File: config.mk
export PLATFORM = ihp-sg13g2
export DESIGN_NAME = fft_digit_reverse_reorder
export DESIGN_NICKNAME = d
export VERILOG_FILES = /design/src/rtl/fft_digit_reverse_reorder.sv
export SDC_FILE = /design/constraint.sdc
export NUM_CORES = 2
export LEC_CHECK = 0
export BUFFER_PORTS_ARGS = -buffer_cell sg13g2_buf_1
export CORE_AREA = 18 18 824 827
export CTS_CLUSTER_DIAMETER = 40
export CTS_CLUSTER_SIZE = 6
export DETAILED_ROUTE_END_ITERATION = 10
export DIE_AREA = 0 0 842 845
export GPL_TIMING_DRIVEN = 0
export PLACE_DENSITY = 0.74
export SYNTH_ARGS = -nofsm -noshare
export SYNTH_HDL_FRONTEND = slang
export SYNTH_SLANG_ARGS = --single-unit
File: constraint.sdc
create_clock -name clk -period 2.2 [get_ports clk]
set_clock_uncertainty 0.2 [all_clocks]
set_input_delay 0.22 -clock clk [delete_from_list [all_inputs] [get_ports clk]]
set_output_delay 0.22 -clock clk [all_outputs]
set_load 0.05 [all_outputs]
File: src/rtl/fft_digit_reverse_reorder.sv
// Ping-pong reorder buffer for the radix-4 FFT output: writes each frame at base-4
// digit-reversed addresses into one bank while reading the other bank linearly.
module fft_digit_reverse_reorder #(
  parameter int WORDLENGTH_IO = 16,
  parameter int LOG4N         = 3
) (
  input  logic                         clk,
  input  logic                         rst,
  input  logic                         enable,
  input  logic [2*WORDLENGTH_IO-1:0]   data_in,
  output logic [2*WORDLENGTH_IO-1:0]   data_out,
  output logic                         out_valid,
  output logic                         out_sop
);
  localparam int AW = 2*LOG4N;
  localparam int N  = 1 << AW;
  localparam int DW = 2*WORDLENGTH_IO;

  logic [AW-1:0] wcnt_q, wcnt_d, wrev;
  logic          wbank_q, wbank_d;
  logic          primed_q, primed_d;
  logic [DW-1:0] dout_q, dout_d;
  logic          valid_q, valid_d;
  logic          sop_q, sop_d;
  logic          wrap;

  // Bank select is the address MSB: {bank, word}.
  logic [DW-1:0] mem_q [2*N];

  // Base-4 digit reversal: whole bit pairs swap, bits within a pair keep their order.
  for (genvar d = 0; d < LOG4N; d++) begin : g_rev
    assign wrev[2*d +: 2] = wcnt_q[2*(LOG4N-1-d) +: 2];
  end

  assign wrap = (wcnt_q == '1);

  always_comb begin
    wcnt_d   = wcnt_q;
    wbank_d  = wbank_q;
    primed_d = primed_q;
    dout_d   = dout_q;
    valid_d  = 1'b0;
    sop_d    = 1'b0;
    if (enable) begin
      wcnt_d  = wcnt_q + AW'(1);
      valid_d = primed_q;
      sop_d   = primed_q && (wcnt_q == '0);
      // Until a full frame exists the read bank holds garbage; keep data_out at zero.
      if (primed_q) dout_d = mem_q[{~wbank_q, wcnt_q}];
      if (wrap) begin
        wbank_d  = ~wbank_q;
        primed_d = 1'b1;
      end
    end
  end

  always_ff @(posedge clk or negedge rst) begin
    if (!rst) begin
      wcnt_q   <= '0;
      wbank_q  <= 1'b0;
      primed_q <= 1'b0;
      dout_q   <= '0;
      valid_q  <= 1'b0;
      sop_q    <= 1'b0;
    end else begin
      wcnt_q   <= wcnt_d;
      wbank_q  <= wbank_d;
      primed_q <= primed_d;
      dout_q   <= dout_d;
      valid_q  <= valid_d;
      sop_q    <= sop_d;
    end
  end

  always_ff @(posedge clk) begin
    if (enable) mem_q[{wbank_q, wrev}] <= data_in;
  end

  assign data_out  = dout_q;
  assign out_valid = valid_q;
  assign out_sop   = sop_q;
endmodule

==> qor.csv <==
metric;value;unit
failed_checks;fanout limit, setup timing;
tap-cell-count;0;
path_cells;buf_16, buf_16, buf_8, buf_8, buf_8, buf_8, buf_8, buf_8, buf_16, o21ai_1, a221oi_1, a221oi_1, a221oi_1, a21o_1;
io_pins;69;
place_ws;-5.31;ns
multi_input_comb_area;129000;sq um
clock_tree_from_tritoncts;done;
detail_route.wirelength.metal2;545000;microns
final-instance-count-excl-fill;19900;
static-leakage-power;15900;nW
switching_share;30.6;%
r2r_end;data_out[30]$_DFFE_PN0P_;
flow.area_growth_from_synthesis;32.0;%
fin_nets;19300;
p_int;0.245;W
critPathKind;reg2reg;
synth_top_cell_by_area;dfrbpq_1;
number_of_flip_flops_and_latches_in_the_synthesized_netlist;4138;
synth.lib_cells_used.distinct;40;
min_period_over_period;167;%
rr_startpoint;wcnt_q[1]$_DFFE_PN0P_;
max_slew.worst_pin.slew;1.28;ns
cts-htree-levels;7;
cp.buffers_inverters;9;
worstSetupStartpointType;register;
effective_utilization_at_floorplan;54.9;%
postLayoutSetupSlackWorst;-1.48;ns
sequentialPowerShare;35.2;%
grt_first_pass_wirelength;1900000;microns
peak_fanout_along_the_critical_path;8;
synth_warnings;1;
detailroute.via_count;152000;
fanout_violations;32;
worst_ep_required_time;2.46;ns
fillers;23800;
end_kind;register;
fmax;272;MHz
aggregate_global_route_resource_usage;27.3;%
worst_slew_margin_rel;49.0;%
core_area;648000;sq um
final-setup-viol-count;2994;
power.combinational.fraction;34.7;%
detail_route.iter0.violations;23100;
metal4_length;285000;microns
detailedRoute.firstPassIterationCount;8;
drt_wl_total;1580000;microns
vias_in_the_first_global_route;135000;
die_area;711000;sq um
detail-route-antenna-nets;0;
gpl.final_weighted_congestion;0.641;
synth_ff_type;dfrbpq_1;
synthCells;12300;
cts.sink_count;4138;
timing.critical_path.arrival;3.95;ns
r2r_slack;-1.48;ns
rsz0062_at_grt;yes;
total_cts_buffers;1025;
seq_area;203000;sq um
setup-tns-final;-830.94;ns
vias_per_cell;7.66;
timing.critical_path.max_delay_family;compound AO/OA/AOI/OAI gates;
delay_of_the_slowest_cell_on_the_worst_path;1.07;ns
grt_antenna_before_repair;96;
power_per_cell_area;751;nW/um^2
die_w;842;microns
cp_num_cells;14;
synth_sequential_area_ratio;57.0;%
reg2reg_depth;14;
grt-ovfl-total;0;
holdCritPathClass;reg2reg;
clockPowerShare;30.1;%
cap_violations;0;
worst_setup_path_endpoint;data_out[30]$_DFFE_PN0P_;
grt_start_max_net_pins;17;
outcome;finished with violations;
slowest_stage;a221oi_1;
cp-startpoint;wcnt_q[1]$_DFFE_PN0P_;
post-synth-top-area-fraction;57.0;%
cts.reportedPaths.clkPinSlew;0.02;ns
cts_root_buf;buf_16;
drt-wirelength-per-cell;79.5;microns
total_metal3_wirelength_after_detailed_routing;656000;microns
synth_area_per_cell;28.9;sq um
drc;0;
timing.final.hold_violations;0;
io_buffer_count;35;
finalMaxSlewViolations;0;
vdd.ir_drop.worst;41.2;mV
final_layout_size_suffix_gt1_share;15.9;%
crit_top_cell;buf_8;
placementRows;213;
synthTopCellsByArea;dfrbpq_1, mux2_1, mux4_1;
netSwitchingPower;0.108;W
clock_path_buffers;5;
place_hpwl;1240000;microns
placed_cells;17800;
synthesis.area;356000;sq um
clk_latency_worst_skew_pair;0.62;ns
period_minus_slack;3.68;ns
die_span_in_y;845;microns
## area by class of cell
class / count / share of cell area, %
multi-input combinational: 6688 / 27.5
clock inverter: 373 / 0.518
clock buffer: 1161 / 10.9
inverter: 20 / 0.0278
antenna: 162 / 0.188
timing repair buffer: 1811 / 5.77
tie: 4096 / 6.33
sequential: 4138 / 43.1
buffer: 1455 / 5.66
## what timing repair did
action                                  in CTS  in global routing
hold endpoints to repair                  1096                  2
pin swaps                                  122                144
setup buffers                              187                229
endpoints found under the setup margin    4000               3700
hold buffers                                43                  1
resized for setup                         1046                586
## state kept, by name (all words and copies together), names as in the netlist
register	flops
data_out	32
mem_q	4096
out_sop	1
out_valid	1
primed_q	1
wbank_q	1
wcnt_q	6
## worst register-to-register path, delay by kind of cell, from the launching register on
kind,cells,stage delay [ns]
compound gates,5,1.94
buf+inv,9,1.21
flops,1,0.20
## per-layer routing
layer / vias to the layer above / share of wire (%) / track usage, %
Metal1: 60500 / - / -
Metal2: 74400 / 34 / 49.6
Metal3: 14500 / 41 / 43.0
Metal4: 3131 / 18 / 13.3
Metal5: - / 6.0 / 4.63
## worst min path at each step
stage / cells past startpoint / to / slack (ns) / start
finish: 2 / data_out[5]$_DFFE_PN0P_ / 0.08 / data_out[5]$_DFFE_PN0P_
global route: 4 / mem_q[28][30]$_DFFE_PP_ / 0.02 / data_in[30]
CTS: 4 / mem_q[28][30]$_DFFE_PP_ / 0.002 / data_in[30]
detailed placement: 2 / data_out[5]$_DFFE_PN0P_ / 0.08 / data_out[5]$_DFFE_PN0P_
global placement: 2 / data_out[5]$_DFFE_PN0P_ / 0.08 / data_out[5]$_DFFE_PN0P_
floorplan: 1 / out_sop$_DFF_PN0_ / 0.08 / primed_q$_DFFE_PN0P_
## power by group through the flow
stage / clock network (W) / registers (W) / logic (W)
after global routing: 0.108 / 0.125 / 0.118
after detailed placement: 0 / 0.124 / 0.104
after CTS: 0.105 / 0.124 / 0.111
final: 0.106 / 0.124 / 0.122
after global placement: 0 / 0.124 / 0.0888
after floorplan: 0 / 0.123 / 0.0469
## cell usage after synthesis (11+ instances only)
library cell	n
dfrbpq_1	4138
buf_2	113
and3_1	14
buf_8	533
nand2b_1	207
nor4_1	17
a21o_1	14
nand2_1	161
mux2_1	4235
mux4_1	999
nor2_2	37
buf_4	251
nand3_1	90
a22oi_1	227
or3_1	11
nor3_1	29
or2_1	15
buf_16	73
a21oi_1	69
nand4_1	28
inv_1	14
o21ai_1	208
buf_1	494
and2_1	36
a221oi_1	109
nor2_1	148
## kinds of logic after synthesis
group / count (synthesis) / synth area share (%)
multiplexers: 5234 / 32.3
flip-flops: 4138 / 57.0
buffers and inverters: 1484 / 6.82
AND/OR/NAND/NOR: 819 / 2.02
AO/OA/AOI/OAI: 628 / 1.90
XOR/XNOR: 7 / 0.0285
other: 1 / 0.00204
## placed cells by master (no fill, tap or decap), types with 52 or more instances in the layout
master / n
buf_2: 207
a221oi_1: 109
nor2_2: 52
a22oi_1: 227
mux4_1: 999
tiehi: 4096
a21oi_1: 53
nand3_1: 90
nor2_1: 133
nand2_1: 149
o21ai_1: 208
mux2_1: 4231
buf_16: 1475
inv_2: 142
inv_1: 220
buf_4: 368
antennanp: 162
buf_1: 1542
dfrbpq_1: 4136
nand2b_1: 204
buf_8: 791
## through the flow
step	hold WS [ns]	power, W	instance area [sq um]	util [%]
global route	0.0188	0.351	469000	72.4
floorplan	0.0774	0.170	386000	-
detailed placement	0.0802	0.228	397000	61.3
CTS	0.00180	0.339	461000	71.1
global placement	0.0788	0.213	386000	59.5
finish	0.0836	0.353	470000	72.5
Note: power is estimated with default switching activity, not from simulation.
